The PDK used here is IHP SG13G2 with a modified .lib file: the timing, capacitance and power values were changed, while the .lef, .gds and wire RC files are unchanged. All results below are for the modified .lib, and differ from what the original PDK gives.

===== config.mk =====
export PLATFORM = ihp-sg13g2
export DESIGN_NAME = twofish_subkey_gen
export DESIGN_NICKNAME = d
export VERILOG_FILES = /design/src/rtl/twofish_pkg.sv /design/src/rtl/twofish_h2.sv /design/src/rtl/twofish_subkey_gen.sv
export SDC_FILE = /design/constraint.sdc
export NUM_CORES = 2
export LEC_CHECK = 0
export BUFFER_PORTS_ARGS = -buffer_cell sg13g2_buf_2
export CORE_UTILIZATION = 55
export DETAILED_ROUTE_END_ITERATION = 10
export GPL_TIMING_DRIVEN = 0
export LIB_FILES = /design/modified/sg13g2_stdcell_typ_1p20V_25C.lib
export PLACE_DENSITY = 0.87
export SLEW_MARGIN = 20
export SYNTH_ARGS = -nofsm -noshare
export SYNTH_HDL_FRONTEND = slang
export SYNTH_SLANG_ARGS = --single-unit

===== constraint.sdc =====
create_clock -name clk -period 13.19 [get_ports clk]
set_clock_uncertainty 0.15 [all_clocks]
set_input_delay 0.6595 -clock clk [delete_from_list [all_inputs] [get_ports clk]]
set_output_delay 0.6595 -clock clk [all_outputs]
set_load 0.005 [all_outputs]

===== src/rtl/twofish_pkg.sv =====
// twofish_pkg: Twofish constants, q0/q1 byte permutations and GF(2^8) helpers
// Latency: none (constants and pure combinational functions only)
// Backpressure: none
//
// The q0/q1 256-entry byte tables are expressed through their defining
// 4-bit t-tables. Each function call resolves to a fixed 256-entry lookup,
// which avoids maintaining 512 hand-typed bytes.
package twofish_pkg;

   // Field polynomials: MDS_POLY for the MDS multiply, RS_POLY for the
   // companion RS-matrix S-box-key stage that shares this package.
   localparam logic [8:0]  MDS_POLY = 9'h169;
   localparam logic [8:0]  RS_POLY  = 9'h14D;

   // Multiplying a byte by RHO replicates that byte into all four lanes.
   localparam logic [31:0] RHO      = 32'h01010101;

   // MDS matrix, indexed [row][column].
   localparam logic [7:0] MDS [4][4] = '{
      '{8'h01, 8'hEF, 8'h5B, 8'h5B},
      '{8'h5B, 8'hEF, 8'hEF, 8'h01},
      '{8'hEF, 8'h5B, 8'h01, 8'hEF},
      '{8'hEF, 8'h01, 8'hEF, 8'h5B}
   };

   // Key-schedule FSM states.
   typedef enum logic [1:0] {
      ST_IDLE   = 2'd0,
      ST_CALC_A = 2'd1,
      ST_CALC_B = 2'd2,
      ST_FIN    = 2'd3
   } kgen_state_t;

   // Nibble t-tables that build q0.
   localparam logic [3:0] Q0_T0 [16] = '{4'h8, 4'h1, 4'h7, 4'hD, 4'h6, 4'hF, 4'h3, 4'h2,
                                         4'h0, 4'hB, 4'h5, 4'h9, 4'hE, 4'hC, 4'hA, 4'h4};
   localparam logic [3:0] Q0_T1 [16] = '{4'hE, 4'hC, 4'hB, 4'h8, 4'h1, 4'h2, 4'h3, 4'h5,
                                         4'hF, 4'h4, 4'hA, 4'h6, 4'h7, 4'h0, 4'h9, 4'hD};
   localparam logic [3:0] Q0_T2 [16] = '{4'hB, 4'hA, 4'h5, 4'hE, 4'h6, 4'hD, 4'h9, 4'h0,
                                         4'hC, 4'h8, 4'hF, 4'h3, 4'h2, 4'h4, 4'h7, 4'h1};
   localparam logic [3:0] Q0_T3 [16] = '{4'hD, 4'h7, 4'hF, 4'h4, 4'h1, 4'h2, 4'h6, 4'hE,
                                         4'h9, 4'hB, 4'h3, 4'h0, 4'h8, 4'h5, 4'hC, 4'hA};

   // Nibble t-tables that build q1.
   localparam logic [3:0] Q1_T0 [16] = '{4'h2, 4'h8, 4'hB, 4'hD, 4'hF, 4'h7, 4'h6, 4'hE,
                                         4'h3, 4'h1, 4'h9, 4'h4, 4'h0, 4'hA, 4'hC, 4'h5};
   localparam logic [3:0] Q1_T1 [16] = '{4'h1, 4'hE, 4'h2, 4'hB, 4'h4, 4'hC, 4'h3, 4'h7,
                                         4'h6, 4'hD, 4'hA, 4'h5, 4'hF, 4'h9, 4'h0, 4'h8};
   localparam logic [3:0] Q1_T2 [16] = '{4'h4, 4'hC, 4'h7, 4'h5, 4'h1, 4'h6, 4'h9, 4'hA,
                                         4'h0, 4'hE, 4'hD, 4'h8, 4'h2, 4'hB, 4'h3, 4'hF};
   localparam logic [3:0] Q1_T3 [16] = '{4'hB, 4'h9, 4'h5, 4'h1, 4'hC, 4'h3, 4'hD, 4'hE,
                                         4'h6, 4'h4, 4'h7, 4'hF, 4'h2, 4'h0, 4'h8, 4'hA};

   function automatic logic [3:0] ror4(input logic [3:0] v);
      return {v[0], v[3:1]};
   endfunction

   // Two mixing rounds over the nibble halves; sel picks the q1 t-tables.
   function automatic logic [7:0] q_perm(input logic sel, input logic [7:0] x);
      logic [3:0] a;
      logic [3:0] b;
      logic [3:0] ta;
      logic [3:0] tb;
      a  = x[7:4] ^ x[3:0];
      b  = x[7:4] ^ ror4(x[3:0]) ^ {x[4], 3'b000};
      ta = sel ? Q1_T0[a] : Q0_T0[a];
      tb = sel ? Q1_T1[b] : Q0_T1[b];
      a  = ta ^ tb;
      b  = ta ^ ror4(tb) ^ {ta[0], 3'b000};
      ta = sel ? Q1_T2[a] : Q0_T2[a];
      tb = sel ? Q1_T3[b] : Q0_T3[b];
      return {tb, ta};
   endfunction

   function automatic logic [7:0] q0(input logic [7:0] x);
      return q_perm(1'b0, x);
   endfunction

   function automatic logic [7:0] q1(input logic [7:0] x);
      return q_perm(1'b1, x);
   endfunction

   // GF(2^8) multiply modulo MDS_POLY. With one constant operand this
   // reduces to a small XOR network.
   function automatic logic [7:0] gf_mul(input logic [7:0] a, input logic [7:0] b);
      logic [7:0] p;
      logic [7:0] aa;
      p  = '0;
      aa = a;
      for (int i = 0; i < 8; i++) begin
         if (b[i]) p = p ^ aa;
         aa = aa[7] ? ({aa[6:0], 1'b0} ^ MDS_POLY[7:0]) : {aa[6:0], 1'b0};
      end
      return p;
   endfunction

   // The result's byte 0 is row 0 of the MDS times y, with y[0] the low byte.
   function automatic logic [31:0] mds_mul(input logic [3:0][7:0] yv);
      logic [31:0] z;
      logic [7:0]  acc;
      z = '0;
      for (int r = 0; r < 4; r++) begin
         acc = '0;
         for (int c = 0; c < 4; c++) acc = acc ^ gf_mul(MDS[r][c], yv[c]);
         z[8*r +: 8] = acc;
      end
      return z;
   endfunction

   // Little-endian key word j: m(4j) | m(4j+1)<<8 | ..., where m0 = key[127:120].
   function automatic logic [31:0] key_word(input logic [127:0] k, input int j);
      logic [31:0] w;
      w = k[127 - 32*j -: 32];
      return {w[7:0], w[15:8], w[23:16], w[31:24]};
   endfunction

endpackage


===== src/rtl/twofish_h2.sv =====
// twofish_h2: Twofish h-function for a two-word key list (L0, L1)
// Latency: purely combinational, 0 cycles
// Backpressure: none; the output follows the inputs
//
// Ports:
//   x   input  32  four input bytes x0..x3 (x0 = x[7:0])
//   l0  input  32  list word L0, applied last
//   l1  input  32  list word L1, applied first
//   y   output 32  MDS * (q-chain outputs)
module twofish_h2
   import twofish_pkg::*;
(
   input  logic [31:0] x,
   input  logic [31:0] l0,
   input  logic [31:0] l1,
   output logic [31:0] y
);

   logic [3:0][7:0] qb;

   // Each byte lane uses its own fixed q0/q1 ordering.
   assign qb[0] = q1(q0(q0(x[7:0])   ^ l1[7:0])   ^ l0[7:0]);
   assign qb[1] = q0(q0(q1(x[15:8])  ^ l1[15:8])  ^ l0[15:8]);
   assign qb[2] = q1(q1(q0(x[23:16]) ^ l1[23:16]) ^ l0[23:16]);
   assign qb[3] = q0(q1(q1(x[31:24]) ^ l1[31:24]) ^ l0[31:24]);

   assign y = mds_mul(qb);

endmodule


===== src/rtl/twofish_subkey_gen.sv =====
// twofish_subkey_gen: expands a 128-bit Twofish key into subkeys K0..K39
// Latency: 41 cycles from start to done (2 cycles per subkey pair); reads take 1 cycle
// Backpressure: start is ignored unless the block is idle; there is no downstream stall
//
// Ports:
//   clk         rising-edge clock
//   rst         synchronous active-high reset; clears the FSM, the outputs and the subkey array
//   start       one-cycle expansion request; sampled only in IDLE
//   key         128-bit cipher key; m0 = key[127:120]; captured with an accepted start
//   busy        high while subkey pairs are being computed
//   done        one-cycle pulse after the last pair is written
//   keys_valid  high from done until the next accepted start or reset
//   rd_addr     subkey index 0..39
//   rd_data     registered K[rd_addr]; 0 for rd_addr > 39
module twofish_subkey_gen
   import twofish_pkg::*;
#(
   parameter int NUM_SUBKEYS = 40
) (
   input  logic         clk,
   input  logic         rst,
   input  logic         start,
   input  logic [127:0] key,
   output logic         busy,
   output logic         done,
   output logic         keys_valid,
   input  logic [5:0]   rd_addr,
   output logic [31:0]  rd_data
);

   localparam logic [4:0] LAST_PAIR = 5'(NUM_SUBKEYS / 2 - 1);

   kgen_state_t state;
   logic [4:0]  pair;
   logic [31:0] m_word [4];
   logic [31:0] a_reg;
   logic [31:0] kmem [NUM_SUBKEYS];

   logic        calc_b;
   logic [7:0]  h_byte;
   logic [31:0] h_x;
   logic [31:0] h_l0;
   logic [31:0] h_l1;
   logic [31:0] h_y;
   logic [31:0] b_rot;
   logic [31:0] sum_2b;
   logic [31:0] k_even;
   logic [31:0] k_odd;

   // The h datapath is shared between both phases. In CALC_A it uses the
   // even index 2i with (M0, M2). In CALC_B it uses the odd index 2i+1 with
   // (M1, M3), so the low bit of the index byte is the phase.
   assign calc_b = (state == ST_CALC_B);
   assign h_byte = {2'b00, pair, calc_b};
   assign h_x    = {24'd0, h_byte} * RHO;
   assign h_l0   = calc_b ? m_word[1] : m_word[0];
   assign h_l1   = calc_b ? m_word[3] : m_word[2];

   twofish_h2 u_h2 (
      .x  (h_x),
      .l0 (h_l0),
      .l1 (h_l1),
      .y  (h_y)
   );

   // Pseudo-Hadamard transform on A (registered) and ROL8(B) (live).
   assign b_rot  = {h_y[23:0], h_y[31:24]};
   assign k_even = a_reg + b_rot;
   assign sum_2b = a_reg + {b_rot[30:0], 1'b0};
   assign k_odd  = {sum_2b[22:0], sum_2b[31:23]};

   always_ff @(posedge clk) begin
      if (rst) begin
         state      <= ST_IDLE;
         pair       <= '0;
         a_reg      <= '0;
         busy       <= 1'b0;
         done       <= 1'b0;
         keys_valid <= 1'b0;
         for (int j = 0; j < 4; j++) m_word[j] <= '0;
         for (int n = 0; n < NUM_SUBKEYS; n++) kmem[n] <= '0;
      end else begin
         done <= 1'b0;
         case (state)
            ST_IDLE: begin
               if (start) begin
                  for (int j = 0; j < 4; j++) m_word[j] <= key_word(key, j);
                  pair       <= '0;
                  keys_valid <= 1'b0;
                  busy       <= 1'b1;
                  state      <= ST_CALC_A;
               end
            end
            ST_CALC_A: begin
               a_reg <= h_y;
               state <= ST_CALC_B;
            end
            ST_CALC_B: begin
               kmem[{pair, 1'b0}] <= k_even;
               kmem[{pair, 1'b1}] <= k_odd;
               if (pair == LAST_PAIR) begin
                  busy       <= 1'b0;
                  done       <= 1'b1;
                  keys_valid <= 1'b1;
                  state      <= ST_FIN;
               end else begin
                  pair  <= pair + 5'd1;
                  state <= ST_CALC_A;
               end
            end
            ST_FIN: begin
               // One extra cycle holds off a new start until done has dropped.
               state <= ST_IDLE;
            end
            default: state <= ST_IDLE;
         endcase
      end
   end

   // The read path samples the array before any same-edge write lands,
   // so a read that collides with a write returns the old entry.
   always_ff @(posedge clk) begin
      if (rst) begin
         rd_data <= '0;
      end else if (rd_addr < 6'(NUM_SUBKEYS)) begin
         rd_data <= kmem[rd_addr];
      end else begin
         rd_data <= '0;
      end
   end

endmodule


===== ihp-sg13g2_excerpts/config.mk =====
# Excerpt of ihp-sg13g2/config.mk
# A value set with ?= is a default, which the design's own settings replace.
export DONT_USE_CELLS += \
sg13g2_lgcp_1 \
sg13g2_sighold \
sg13g2_slgcp_1 \
sg13g2_dfrbp_2
export IO_PLACER_V ?= Metal2
export IO_PLACER_H ?= Metal3
export CORE_MARGIN ?= 17.5
export PLACE_DENSITY ?= 0.65
export MIN_ROUTING_LAYER    ?= Metal2
export MAX_ROUTING_LAYER    ?= Metal5

===== ihp-sg13g2_excerpts/tech.lef =====
# Excerpt of ihp-sg13g2/lef/sg13g2_tech.lef
LAYER Metal1
  TYPE ROUTING ;
  DIRECTION HORIZONTAL ;
  PITCH 0.42 ;
  WIDTH 0.16 ;
END Metal1
LAYER Metal2
  TYPE ROUTING ;
  DIRECTION VERTICAL ;
  PITCH 0.48 ;
  WIDTH 0.20 ;
END Metal2
LAYER Metal3
  TYPE ROUTING ;
  DIRECTION HORIZONTAL ;
  PITCH 0.42 ;
  WIDTH 0.20 ;
END Metal3
LAYER Metal4
  TYPE ROUTING ;
  DIRECTION VERTICAL ;
  PITCH 0.48 ;
  WIDTH 0.20 ;
END Metal4
LAYER Metal5
  TYPE ROUTING ;
  DIRECTION HORIZONTAL ;
  PITCH 0.42 ;
  WIDTH 0.20 ;
END Metal5
# Excerpt of ihp-sg13g2/lef/sg13g2_stdcell.lef
SITE CoreSite
  CLASS CORE ;
  SIZE 0.48 BY 3.78 ;
END CoreSite

===== ihp-sg13g2_excerpts/setRC.tcl =====
# Excerpt of ihp-sg13g2/setRC.tcl
# Resistance in kohm and capacitance in pF, per um of wire. Final timing uses extracted values instead.
set_layer_rc -layer Metal2 -resistance 2.53519E-03 -capacitance 1.69121E-04
set_layer_rc -layer Metal3 -resistance 1.54329E-03 -capacitance 1.82832E-04
set_layer_rc -layer Metal4 -resistance 6.31424E-04 -capacitance 1.66454E-04
set_layer_rc -layer Metal5 -resistance 6.84051E-04 -capacitance 8.57431E-05
set_wire_rc -signal -resistance 2.07259E-03 -capacitance 1.73072E-04
set_wire_rc -clock -resistance 2.48603E-03 -capacitance 1.44812E-04

===== ihp-sg13g2_excerpts/modified/cells.lib =====
/* modified .lib (not the original values) */
/* An excerpt, not the whole library; the values are the modified ones that the flow read. Cells:
   for some kinds of gate, the type with the most instances after synthesis. It also covers part of
   the worst setup path after synthesis. Delay tables are given for some arcs of that path, cut to
   the rows and columns near its slews and loads. Of an arc's conditions, only those that set its
   delay on the path are kept. Further tables are examples, with their first few index points only.
   Other cells, attributes and tables are omitted. */
/* /design/modified/sg13g2_stdcell_typ_1p20V_25C.lib (modified) */
library (sg13g2_stdcell_typ_1p20V_25C) {
  delay_model : table_lookup;
  capacitive_load_unit (1,pf);
  leakage_power_unit : "1pW";
  time_unit : "1ns";
  voltage_unit : "1V";
  nom_voltage : 1.2;
  power_lut_template (POWER_7x7ds1) {
    variable_1 : input_transition_time;
    variable_2 : total_output_net_capacitance;
  }
  lu_table_template (TIMING_DELAY_7x7ds1) {
    variable_1 : input_net_transition;
    variable_2 : total_output_net_capacitance;
  }
  power_lut_template (passive_POWER_7x1ds1) {
    variable_1 : input_transition_time;
  }
  cell (sg13g2_a21oi_1) {
    area : 9.072;
    cell_leakage_power : 73.2653;
    pin (Y) {
      direction : "output";
      function : "!((A1*A2)+B1)";
    }
    pin (A1) {
      direction : "input";
      capacitance : 0.00385782;
    }
    pin (A2) {
      direction : "input";
      capacitance : 0.00390335;
    }
    pin (B1) {
      direction : "input";
      capacitance : 0.00368421;
    }
  }
  cell (sg13g2_a221oi_1) {
    area : 14.5152;
    pin (Y) {
      direction : "output";
      function : "!((A1*A2)+(B1*B2)+C1)";
      timing () {
        related_pin : "A1";
        timing_sense : negative_unate;
        timing_type : combinational;
        when : "(A2 * !B1 * !B2 * !C1)";
        cell_fall (TIMING_DELAY_7x7ds1) {
          index_1 ("0.0186, 0.0966, 0.174");
          index_2 ("0.001, 0.0234");
          values ( \
            "0.0554161, 0.163513", \
            "0.0944252, 0.209005", \
            "0.120657, 0.250583" \
          );
        }
      }
    }
    pin (A1) {
      direction : "input";
      capacitance : 0.00379718;
    }
    pin (A2) {
      direction : "input";
      capacitance : 0.00384316;
    }
    pin (B1) {
      direction : "input";
      capacitance : 0.0037434;
    }
    pin (B2) {
      direction : "input";
      capacitance : 0.00386636;
    }
    pin (C1) {
      direction : "input";
      capacitance : 0.00365555;
    }
  }
  cell (sg13g2_and2_1) {
    area : 9.072;
    cell_leakage_power : 94.9509;
    pin (X) {
      direction : "output";
      function : "(A*B)";
      timing () {
        related_pin : "A";
        timing_sense : positive_unate;
        timing_type : combinational;
        cell_rise (TIMING_DELAY_7x7ds1) {
          index_1 ("0.0186, 0.0966, 0.174");
          index_2 ("0.001, 0.0234");
          values ( \
            "0.0888387, 0.18101", \
            "0.131973, 0.225448", \
            "0.160279, 0.254861" \
          );
        }
      }
    }
    pin (A) {
      direction : "input";
      capacitance : 0.00236458;
    }
    pin (B) {
      direction : "input";
      capacitance : 0.00235859;
    }
  }
  cell (sg13g2_buf_1) {
    area : 7.2576;
    cell_leakage_power : 81.6346;
    pin (X) {
      direction : "output";
      function : "A";
    }
    pin (A) {
      direction : "input";
      capacitance : 0.00215022;
    }
  }
  cell (sg13g2_buf_16) {
    area : 45.36;
    pin (X) {
      direction : "output";
      function : "A";
      timing () {
        related_pin : "A";
        timing_sense : positive_unate;
        timing_type : combinational;
        cell_fall (TIMING_DELAY_7x7ds1) {
          index_1 ("0.0186, 0.0966");
          index_2 ("0.001, 0.3744");
          values ( \
            "0.0852159, 0.174906", \
            "0.135212, 0.226649" \
          );
        }
      }
    }
    pin (A) {
      direction : "input";
      capacitance : 0.0161974;
    }
  }
  cell (sg13g2_dfrbpq_1) {
    area : 48.9888;
    cell_leakage_power : 587.093;
    pin (Q) {
      direction : "output";
      function : "IQ";
      timing () {
        related_pin : "CLK";
        timing_sense : non_unate;
        timing_type : rising_edge;
        cell_rise (TIMING_DELAY_7x7ds1) {
          index_1 ("0.0186, 0.0966");
          index_2 ("0.001, 0.0234");
          values ( \
            "0.304808, 0.432034", \
            "0.378072, 0.506419" \
          );
        }
      }
    }
    pin (CLK) {
      direction : "input";
      capacitance : 0.00324053;
      internal_power () {
        rise_power (passive_POWER_7x1ds1) {
          index_1 ("0.0186, 0.0966, 0.174");
          values ( \
            "0.00762229, 0.00735574, 0.00737396" \
          );
        }
      }
    }
    pin (D) {
      direction : "input";
      capacitance : 0.00166096;
    }
    pin (RESET_B) {
      direction : "input";
      capacitance : 0.00595139;
    }
    ff (IQ,IQN) {
      clear : "RESET_B'";
      clocked_on : "CLK";
      next_state : "D";
    }
  }
  cell (sg13g2_inv_1) {
    area : 5.4432;
    cell_leakage_power : 55.4428;
    pin (Y) {
      direction : "output";
      function : "!(A)";
      timing () {
        related_pin : "A";
        timing_sense : negative_unate;
        timing_type : combinational;
        cell_rise (TIMING_DELAY_7x7ds1) {
          index_1 ("0.0186, 0.0966, 0.174");
          index_2 ("0.001, 0.0234, 0.039");
          values ( \
            "0.0285849, 0.118007, 0.17811", \
            "0.0553684, 0.177057, 0.239555", \
            "0.0687484, 0.223832, 0.293619" \
          );
        }
      }
    }
    pin (A) {
      direction : "input";
      capacitance : 0.00332624;
    }
  }
  cell (sg13g2_mux2_1) {
    area : 18.144;
    pin (X) {
      direction : "output";
      function : "(!S*A0)+(S*A1)";
      timing () {
        related_pin : "S";
        timing_sense : negative_unate;
        timing_type : combinational;
        when : "(A0 * !A1)";
        cell_fall (TIMING_DELAY_7x7ds1) {
          index_1 ("0.0186, 0.0966");
          index_2 ("0.001, 0.0234");
          values ( \
            "0.267512, 0.39504", \
            "0.331945, 0.459334" \
          );
        }
      }
    }
    pin (A0) {
      direction : "input";
      capacitance : 0.0030308;
    }
    pin (A1) {
      direction : "input";
      capacitance : 0.00314422;
    }
    pin (S) {
      direction : "input";
      capacitance : 0.00550484;
    }
  }
  cell (sg13g2_mux4_1) {
    area : 38.1024;
    cell_leakage_power : 488.224;
    pin (X) {
      direction : "output";
      function : "(A0*(!S0*!S1))+(A1*(S0*!S1))+(A2*(!S0*S1))+(A3*(S0*S1))";
      internal_power () {
        related_pin : "S1";
        rise_power (POWER_7x7ds1) {
          index_1 ("0.0186, 0.0966");
          index_2 ("0.001, 0.0234, 0.039");
          values ( \
            "0.00676719, 0.00703946, 0.00708105", \
            "0.00703418, 0.00736397, 0.00738562" \
          );
        }
      }
    }
    pin (A0) {
      direction : "input";
      capacitance : 0.00303282;
    }
    pin (A1) {
      direction : "input";
      capacitance : 0.00300812;
    }
    pin (A2) {
      direction : "input";
      capacitance : 0.00303134;
    }
    pin (A3) {
      direction : "input";
      capacitance : 0.00309866;
    }
    pin (S0) {
      direction : "input";
      capacitance : 0.00899117;
    }
    pin (S1) {
      direction : "input";
      capacitance : 0.00546967;
    }
  }
  cell (sg13g2_nand3_1) {
    area : 9.072;
    pin (Y) {
      direction : "output";
      function : "!(A*B*C)";
      timing () {
        related_pin : "B";
        timing_sense : negative_unate;
        timing_type : combinational;
        cell_fall (TIMING_DELAY_7x7ds1) {
          index_1 ("0.0186, 0.0966, 0.174, 0.3294");
          index_2 ("0.001, 0.0234");
          values ( \
            "0.0964998, 0.341444", \
            "0.143535, 0.403748", \
            "0.174551, 0.460846", \
            "0.216371, 0.558434" \
          );
        }
      }
    }
    pin (A) {
      direction : "input";
      capacitance : 0.00241901;
    }
    pin (B) {
      direction : "input";
      capacitance : 0.00252797;
    }
    pin (C) {
      direction : "input";
      capacitance : 0.0025025;
    }
  }
  cell (sg13g2_nand3b_1) {
    area : 12.7008;
    cell_leakage_power : 121.072;
    pin (Y) {
      direction : "output";
      function : "!(!A_N*B*C)";
    }
    pin (A_N) {
      direction : "input";
      capacitance : 0.00186695;
    }
    pin (B) {
      direction : "input";
      capacitance : 0.0024974;
    }
    pin (C) {
      direction : "input";
      capacitance : 0.00251147;
    }
  }
  cell (sg13g2_nor2_1) {
    area : 7.2576;
    cell_leakage_power : 48.0956;
    pin (Y) {
      direction : "output";
      function : "!(A+B)";
    }
    pin (A) {
      direction : "input";
      capacitance : 0.00337515;
    }
    pin (B) {
      direction : "input";
      capacitance : 0.00324016;
    }
  }
  cell (sg13g2_nor4_2) {
    area : 21.7728;
    pin (Y) {
      direction : "output";
      function : "!(A+B+C+D)";
      timing () {
        related_pin : "C";
        timing_sense : negative_unate;
        timing_type : combinational;
        cell_rise (TIMING_DELAY_7x7ds1) {
          index_1 ("0.0186, 0.0966, 0.174");
          index_2 ("0.001, 0.0468");
          values ( \
            "0.161022, 0.645051", \
            "0.20269, 0.691027", \
            "0.230701, 0.733774" \
          );
        }
      }
    }
    pin (A) {
      direction : "input";
      capacitance : 0.00639236;
    }
    pin (B) {
      direction : "input";
      capacitance : 0.00634605;
    }
    pin (C) {
      direction : "input";
      capacitance : 0.00629599;
    }
    pin (D) {
      direction : "input";
      capacitance : 0.00614271;
    }
  }
  cell (sg13g2_o21ai_1) {
    area : 9.072;
    cell_leakage_power : 115.242;
    pin (Y) {
      direction : "output";
      function : "!((A1+A2)*B1)";
      timing () {
        related_pin : "A1";
        timing_sense : negative_unate;
        timing_type : combinational;
        cell_rise (TIMING_DELAY_7x7ds1) {
          index_1 ("0.0966, 0.174, 0.3294");
          index_2 ("0.001, 0.0234");
          values ( \
            "0.109651, 0.294437", \
            "0.130967, 0.32633", \
            "0.161207, 0.384699" \
          );
        }
      }
      internal_power () {
        related_pin : "B1";
        rise_power (POWER_7x7ds1) {
          index_1 ("0.0186, 0.0966, 0.174");
          index_2 ("0.001, 0.0234, 0.039");
          values ( \
            "0.00138091, 0.00179967, 0.00179346", \
            "0.00125586, 0.00160722, 0.00163899", \
            "0.00137676, 0.00148926, 0.00160045" \
          );
        }
      }
    }
    pin (A1) {
      direction : "input";
      capacitance : 0.0030344;
    }
    pin (A2) {
      direction : "input";
      capacitance : 0.00300654;
    }
    pin (B1) {
      direction : "input";
      capacitance : 0.00288867;
    }
  }
  cell (sg13g2_or2_1) {
    area : 9.072;
    cell_leakage_power : 126.385;
    pin (X) {
      direction : "output";
      function : "(A+B)";
      timing () {
        related_pin : "A";
        timing_sense : positive_unate;
        timing_type : combinational;
        cell_rise (TIMING_DELAY_7x7ds1) {
          index_1 ("0.0186, 0.0966");
          index_2 ("0.001, 0.0234");
          values ( \
            "0.0969507, 0.210427", \
            "0.160872, 0.275248" \
          );
        }
      }
    }
    pin (A) {
      direction : "input";
      capacitance : 0.00249344;
    }
    pin (B) {
      direction : "input";
      capacitance : 0.00232009;
    }
  }
  cell (sg13g2_tiehi) {
    area : 7.2576;
    cell_leakage_power : 57.4854;
    pin (L_HI) {
      direction : "output";
      function : "1";
    }
  }
  cell (sg13g2_xnor2_1) {
    area : 14.5152;
    cell_leakage_power : 144.128;
    pin (Y) {
      direction : "output";
      function : "!(A^B)";
      timing () {
        related_pin : "A";
        timing_sense : positive_unate;
        timing_type : combinational;
        when : "B";
        cell_fall (TIMING_DELAY_7x7ds1) {
          index_1 ("0.0966, 0.174, 0.3294");
          index_2 ("0.001, 0.0234, 0.039");
          values ( \
            "0.193189, 0.368686, 0.485297", \
            "0.235615, 0.411978, 0.528462", \
            "0.296549, 0.474875, 0.591524" \
          );
        }
      }
    }
    pin (A) {
      direction : "input";
      capacitance : 0.00590288;
    }
    pin (B) {
      direction : "input";
      capacitance : 0.00534273;
    }
  }
}

The following results are with the modified .lib, not the original.
=== After elaboration in Yosys (flattened, before gate mapping) ===
Memory sizes are Yosys's and may differ from the RTL's. A register that Yosys moved wholly into a read port is not among the register bits.
Index checks and enable logic that the tools add are counted.

* Multiply operators: 1
* Bitwise operators: 230
* Add/sub/neg operators: 3
* Magnitude comparators: 49
* Eq/ne operators: 7
* Reductions and logical operators: 8
* Muxes and demuxes: 226

{| class="wikitable"
|+ Operators with widths
! kind !! count
|-
| 4-bit two-way mux || 108
|-
| 4-bit XOR || 70
|-
| 4-bit inverter with 5-bit output || 52
|-
| 32-bit two-way mux || 8
|-
| 5-bit greater-or-equal comparator (second input constant) || 48
|-
| 8-bit two-way mux || 24
|-
| 8-bit XOR || 20
|-
| 7-bit two-way mux || 16
|-
| 6-bit two-way mux || 14
|-
| 3-bit inverter || 24
|-
| 5-bit two-way mux || 14
|-
| 32-bit adder || 2
|-
| 32-bit OR reduction || 2
|-
| 2-bit inverter || 24
|-
| 3-bit two-way mux || 12
|-
| 6-bit by 25-bit multiplier with 31-bit output (second input constant) || 1
|-
| 1-bit inverter (first input constant) || 28
|-
| 6-bit inverter || 4
|-
| 1-bit two-way mux || 20
|-
| 2-bit two-way mux || 6
|-
| 5-bit case mux with 2 select lines || 1
|-
| 2-bit case mux with 4 select lines || 1
|-
| 3-bit by 4-bit XOR with 4-bit output || 2
|-
| 6-bit < comparator (second input constant) || 1
|-
| other kinds (13) || 22
|}

* Bits in read-only memories: 3072
* Flip-flop bits (word level): 42
* Memories kept: 50
* Memory bits (writable): 1408

{| class="wikitable"
|+ Memory list
! name !! words !! bits a word !! rd ports !! clocked after Yosys merged registers in !! wr ports !! RTL line !! source
|-
| kmem || 40 || 32 || 1 || 1 || 40 || twofish_subkey_gen.sv:37 || <nowiki>logic [31:0] kmem [NUM_SUBKEYS];</nowiki>
|-
| m_word || 4 || 32 || 4 || 0 || 4 || twofish_subkey_gen.sv:35 || <nowiki>logic [31:0] m_word [4];</nowiki>
|-
| (name not given) || 16 || 4 || 1 || 0 || 0 || twofish_pkg.sv:66 || <nowiki>ta = sel ? Q1_T0[a] : Q0_T0[a];</nowiki>
|-
| (name not given) || 16 || 4 || 1 || 0 || 0 || twofish_pkg.sv:67 || <nowiki>tb = sel ? Q1_T1[b] : Q0_T1[b];</nowiki>
|-
| (name not given) || 16 || 4 || 1 || 0 || 0 || twofish_pkg.sv:67 ||
|-
| (name not given) || 16 || 4 || 1 || 0 || 0 || twofish_pkg.sv:70 || <nowiki>ta = sel ? Q1_T2[a] : Q0_T2[a];</nowiki>
|-
| 44 more memories || -- || -- || -- || -- || -- || -- ||
|}

=== Longest topological paths before layout ===
* Depth in word-level cells: 59
* Mapped depth: 69

=== Modules after synthesis ===
A second synthesis with hierarchy kept.

* Cells, all modules: 12018
* Area total of the unflattened synthesis: 220074.7 sq um

{| class="wikitable"
|+ Modules (own cells, without submodules)
! module !! seq. area each (sq um) !! cells each !! instances !! area an instance (sq um)
|-
| twofish_subkey_gen || 110224.8 || 10013 || 1 || 197701.8
|-
| twofish_h2 || 0.0 || 2005 || 1 || 22372.9
|}

=== Worst setup path before layout ===
OpenSTA, ideal clock, no wires.

* Kind: register -> register
* Start point: register state[0]
* End point: memory kmem[0][31]
* Data required time: 12.780 ns
* Cell stages (with the launch flop): 54
* Data arrival time: 12.434 ns
* Setup time: 0.260 ns
* Path slack: 0.346 ns
* Path through: dfrbpq_1 > buf_16 > nand2b_2 > buf_8 > buf_8 > nor3_1 > nor4_2 > nor3_2 > nor4_2 > xnor2_1 > buf_4 > mux2_1 > xnor2_1 > xor2_1 > buf_1 > o21ai_1 > a22oi_1 > xor2_1 > (+18 left out) > or3_1 > buf_4 > a221oi_1 > nor4_1 > nor3_2 > a21o_2 > nand3_1 > nor2_2 > a221oi_1 > o21ai_1 > nand3_1 > buf_4 > nand4_1 > nand3_1 > xnor2_1 > buf_8 > buf_16 > mux2_1

{| class="wikitable"
|+ RTL lines
! element !! RTL line !! source
|-
| from (decl) || twofish_subkey_gen.sv:33 || <nowiki>kgen_state_t state;</nowiki>
|-
| from (signal assigned) || twofish_subkey_gen.sv:74 || <nowiki>state <= ST_IDLE;</nowiki>
|-
| from (signal assigned) || twofish_subkey_gen.sv:91 || <nowiki>state <= ST_CALC_A;</nowiki>
|-
| from (signal assigned) || twofish_subkey_gen.sv:96 || <nowiki>state <= ST_CALC_B;</nowiki>
|-
| to (decl) || twofish_subkey_gen.sv:37 ||
|}

=== Use of the excerpt's cells after synthesis ===
{| class="wikitable"
|+ Instances and area
! library cell !! count !! total area (sq um)
|-
| dfrbpq_1 || 2226 || 109049.1
|-
| o21ai_1 || 2077 || 18842.5
|-
| buf_1 || 1271 || 9224.4
|-
| nand3b_1 || 1119 || 14212.2
|-
| mux4_1 || 630 || 24004.5
|-
| xnor2_1 || 358 || 5196.4
|-
| mux2_1 || 327 || 5933.1
|-
| nor2_1 || 288 || 2090.2
|-
| a21oi_1 || 245 || 2222.6
|-
| inv_1 || 185 || 1007.0
|-
| nand3_1 || 124 || 1124.9
|-
| a221oi_1 || 88 || 1277.3
|-
| and2_1 || 63 || 571.5
|-
| or2_1 || 40 || 362.9
|-
| nor4_2 || 11 || 239.5
|-
| buf_16 || 9 || 408.2
|-
| tiehi || 1 || 7.3
|-
| types not in the excerpt (27) || 2214 || 21316.4
|-
| total || 11276 || 217090.2
|}

=== Cell delays on the worst setup path before layout ===
OpenSTA, ideal clock, no wires.

* Kind: register -> register
* Launch clock arrival: 0.0000 ns

{| class="wikitable"
|+ Arcs
! library cell !! pins !! edge in and out !! input slew (ns) !! fanout !! load capacitance (pF) !! cell delay (ns) !! output arrival (ns)
|-
| dfrbpq_1 || CLK->Q || rise->rise || 0.0000 || 2 || 0.0229 || 0.4117 || 0.4117
|-
| buf_16 || A->X || rise->rise || 0.1976 || 10 || 0.0269 || 0.1739 || 0.5856
|-
| nand2b_2 || A_N->Y || rise->rise || 0.0396 || 1 || 0.0083 || 0.1618 || 0.7474
|-
| buf_8 || A->X || rise->rise || 0.0642 || 7 || 0.0480 || 0.1303 || 0.8777
|-
| buf_8 || A->X || rise->rise || 0.0525 || 10 || 0.0390 || 0.1178 || 0.9956
|-
| nor3_1 || B->Y || rise->fall || 0.0461 || 1 || 0.0063 || 0.0888 || 1.0844
|-
| nor4_2 || C->Y || fall->rise || 0.0750 || 4 || 0.0175 || 0.3669 || 1.4512
|-
| nor3_2 || B->Y || rise->fall || 0.3683 || 1 || 0.0063 || 0.1882 || 1.6394
|-
| nor4_2 || C->Y || fall->rise || 0.1366 || 4 || 0.0229 || 0.4541 || 2.0935
|-
| xnor2_1 || B->Y || rise->rise || 0.4507 || 1 || 0.0037 || 0.3204 || 2.4139
|-
| buf_4 || A->X || rise->rise || 0.2276 || 6 || 0.0232 || 0.2385 || 2.6525
|-
| mux2_1 || S->X || rise->fall || 0.0664 || 1 || 0.0053 || 0.3316 || 2.9841
|-
| (+30 left out) || -- || -- || -- || -- || -- || -- || --
|-
| nand3_1 || B->Y || rise->fall || 0.0456 || 2 || 0.0090 || 0.2021 || 10.4904
|-
| nor2_2 || A->Y || fall->rise || 0.2100 || 3 || 0.0104 || 0.2047 || 10.6952
|-
| a221oi_1 || A1->Y || rise->fall || 0.1641 || 2 || 0.0064 || 0.1479 || 10.8431
|-
| o21ai_1 || A1->Y || fall->rise || 0.1168 || 3 || 0.0082 || 0.1759 || 11.0190
|-
| nand3_1 || B->Y || rise->fall || 0.1418 || 1 || 0.0034 || 0.1908 || 11.2097
|-
| buf_4 || A->X || fall->fall || 0.1217 || 5 || 0.0135 || 0.1576 || 11.3673
|-
| nand4_1 || D->Y || fall->rise || 0.0395 || 1 || 0.0026 || 0.0870 || 11.4544
|-
| nand3_1 || B->Y || rise->fall || 0.1023 || 1 || 0.0059 || 0.2028 || 11.6571
|-
| xnor2_1 || A->Y || fall->fall || 0.1539 || 1 || 0.0080 || 0.2797 || 11.9368
|-
| buf_8 || A->X || fall->fall || 0.1418 || 5 || 0.0538 || 0.1808 || 12.1176
|-
| buf_16 || A->X || fall->fall || 0.0535 || 10 || 0.0298 || 0.1146 || 12.2322
|-
| mux2_1 || A0->X || fall->fall || 0.0307 || 1 || 0.0017 || 0.2014 || 12.4335
|}

* Data arrival time: 12.4335 ns
* Data required time: 12.7798 ns
* Path slack: 0.3463 ns

The following results are with the modified .lib, not the original.
==> summary.txt <==
Cells and area
  – Sequential Area: roughly 0.11 mm^2
  – Area of the multi-input gates: 0.0948 mm^2
  – Biggest register: kmem
  – Largest register FFs: 2024
  – Fill count: 14800
  – Share of cells above drive strength 1: 9.51%
  – Top Registers: kmem (2024), m_word (128)
  – Nets: about 16000
  – Area Overhead vs Synth: 25.2%

Yosys
  – Synth warn: 1
  – Cells after synthesis: ~11000
  – Post-synthesis simple-gate area fraction: approximately 14%
  – #FFs+latches synth: 2226
  – Post-synth top area share: roughly half
  – Ys flop type: dfrbpq_1
  – Mapped Area: ~0.22 mm^2
  – Seq/Total Area, Yosys: 50.2%
  – Syn_area_per_cell: 19.3 um^2
  – Yosys cell types: 44
  – Xor/xnor share of the synthesized area: under 10%
  – Commonest cells post-synth: 2226 x dfrbpq_1, 2077 x o21ai_1, 1271 x buf_1
  – Mux cell area share after synthesis: 13.8%
  – Compound-Gate Fraction of Synth Area: 11.9%
  – Ranking of synthesized cells by area: dfrbpq_1 50%, mux4_1 11%, o21ai_1 8.7%
  – Largest family of logic cells by synthesized area: simple AND/OR/NAND/NOR gates
  – Cell taking the most area after synthesis: dfrbpq_1
  – Most frequent cell after synthesis: dfrbpq_1

Critical path
  – Setup crit start kind: flip-flop
  – CP max stage cell: nor4_1
  – Crit Path Category: reg -> reg
  – Worst-path maximum fanout: 8
  – CP endpoint kind: flip-flop
  – Buffers plus inverters on the worst setup path: 30
  – Critical path required time: about 13 ns
  – CP Launch Point: pair[0]$_SDFFE_PP0P_
  – Worst path top cell family by delay: buffers and inverters
  – Critical path data arrival time: approximately 15 ns
  – Crit-path max cell delay: roughly 0.46 ns
  – Most used cell, CP: buf_1
  – Critical R2R Launch: pair[0]$_SDFFE_PP0P_

Route
  – Vias: 131000
  – Routed wl Metal4: 219000 um
  – DRT Metal2 WL: 307000 um
  – DR WL/cell: 56.9 um
  – # DRC: 0
  – Post-route antenna net violation count: 0
  – First drt pass iteration count: 7
  – Routed WL: 905000 um
  – DRT iter0 DRCs: approximately 23000
  – Routed wl Metal3: about 330000 um
  – DR vias/cell: a little over 8

Clocking
  – CTS Sinks: roughly 2200
  – H-tree lvl count: 6
  – Clock buffer depth: 4
  – TritonCTS clock tree: done
  – Clock Latency Late Sink: ~0.7 ns
  – Clock root buffer: buf_16
  – TritonCTS buffer count: 360
  – Clk pin slew, worst setup/hold paths: roughly 0.040 ns

Outcome
  – Status: finished, violations left
  – Violated checks: fanout limit, setup timing

Floorplan
  – Die ar.: between 0.4 and 0.5 mm^2
  – Io pins: around 170
  – Core area: 0.392 mm^2
  – Die width: between 600 and 700 um
  – N_taps: 0
  – Starting Density: a little under three fifths
  – Chip Height: roughly 660 um
  – Row cnt: approximately 170

STA
  – Fmax: about 67 MHz
  – Max-fanout violation count: 3
  – Setup WS post-layout: -1.81 ns
  – Max-slew headroom: 37.7%
  – Final Max Slew Viols: 0
  – Worst Tran Pin Value: 1.56 ns
  – Ratio of final minimum period to clock period: 114%
  – TNS Setup: -955.82 ns
  – Final hold viol count: 0
  – Crit path time final: approximately 15 ns
  – Setup violators final: between 1000 and 1500
  – RSZ-0062 raised after global routing: yes
  – Hold_ws: about 0.12 ns

Global routing
  – First-pass GRT wire length: 1160000 um
  – Antenna violations before repair: 17
  – Overflow after GRT: 0
  – GR Util All Layers: around a quarter
  – Pin count of the biggest net entering global routing: 17
  – Vias in the first global route: around 110k

Placement
  – DP HPWL: between 600000 and 700000 um
  – PortBufs: 164
  – Final GP Congestion: around 0.64

Run
  – Max-cap violations: 0

Worst hold path
  – Hold Path Origin: key[52]
  – Hold Path Class: in -> reg
[through the flow]
step	setup slack (ns)	utilization (%)	cells	area, um^2
2_1_floorplan	0.346	-	13500	233000
3_3_place_gp	-2.41	59.9	13700	235000
3_5_place_dp	-5.57	61.8	14700	242000
4_1_cts	-0.376	68.5	15600	268000
5_1_grt	-2.22	69.4	15900	272000
6_report	-1.81	69.4	15900	272000
[final cells by class]
| cell class | instances | share of cell area [%] |
|---|---|---|
| multi-input cells | 7302 | 34.9 |
| diodes | 23 | 0.0461 |
| repair buffers | 2023 | 6.72 |
| flip-flops and latches | 2226 | 40.1 |
| clock buffers | 402 | 6.71 |
| clock inverters | 1 | 0.00200 |
| plain buffers | 1520 | 5.20 |
| inverters | 191 | 0.392 |
| tie cells | 2226 | 5.94 |
[routing by layer]
layer   part of all wire (%)  global-route usage, %
Metal4                    24                   14.1
Metal5                   5.1                   2.86
Metal3                    37                   34.2
Metal2                    34                   48.7
[cells by family after synthesis]
family / count (synthesis)
other: 1
XOR/XNOR: 496
AND/OR/NAND/NOR: 3127
multiplexers: 958
AO/OA/AOI/OAI: 2721
buffers and inverters: 1747
flip-flops: 2226
[worst reg2reg max path: cells and delay by family (launching register included)]
kind / cells / stage delay [ns]
and+or+nand+nor: 13 / 3.19
buffers and inverters: 30 / 5.09
muxes: 1 / 0.29
xor gates and xnor gates: 10 / 2.96
AOI/OAI and AO/OA: 16 / 2.68
DFF: 1 / 0.39
[worst paths after layout]
path	to	slack, ns	cells after the start
max reg2reg	kmem[0][31]$_SDFFCE_PN0P_	-1.81	70
max	kmem[0][31]$_SDFFCE_PN0P_	-1.81	70
min reg2reg	kmem[51][14]$_DFFE_PP_	0.41	2
min	m_word[2][12]$_SDFFCE_PN0P_	0.12	3
[cell usage in the layout, fill, tap and decap left out, drive strengths merged, types with 23 or more instances in the layout]
cell type,count
a22oi,218
nor2,297
xnor2,358
mux4,630
o21ai,2077
nor2b,141
a21oi,246
nor4,40
inv,192
and2,64
dfrbpq,2226
nand4,41
or3,33
nand2b,88
a221oi,88
nor3,107
and3,26
a21o,92
nand2,981
or2,40
xor2,138
nand3b,1119
antennanp,23
nand3,124
buf,3927
tiehi,2226
mux2,328
[repair_timing]
| item | CTS | global route |
|---|---|---|
| pin swaps | 313 | 286 |
| endpoints found under the hold margin | 18 | 0 |
| setup endpoints to repair | 2007 | 1488 |
| resized for setup | 584 | 289 |
| hold buffers | 18 | 0 |
| setup buffers | 567 | 283 |
Power is not shown: default switching activity piles up to over one toggle a cycle in this logic, so the estimate is an artifact.
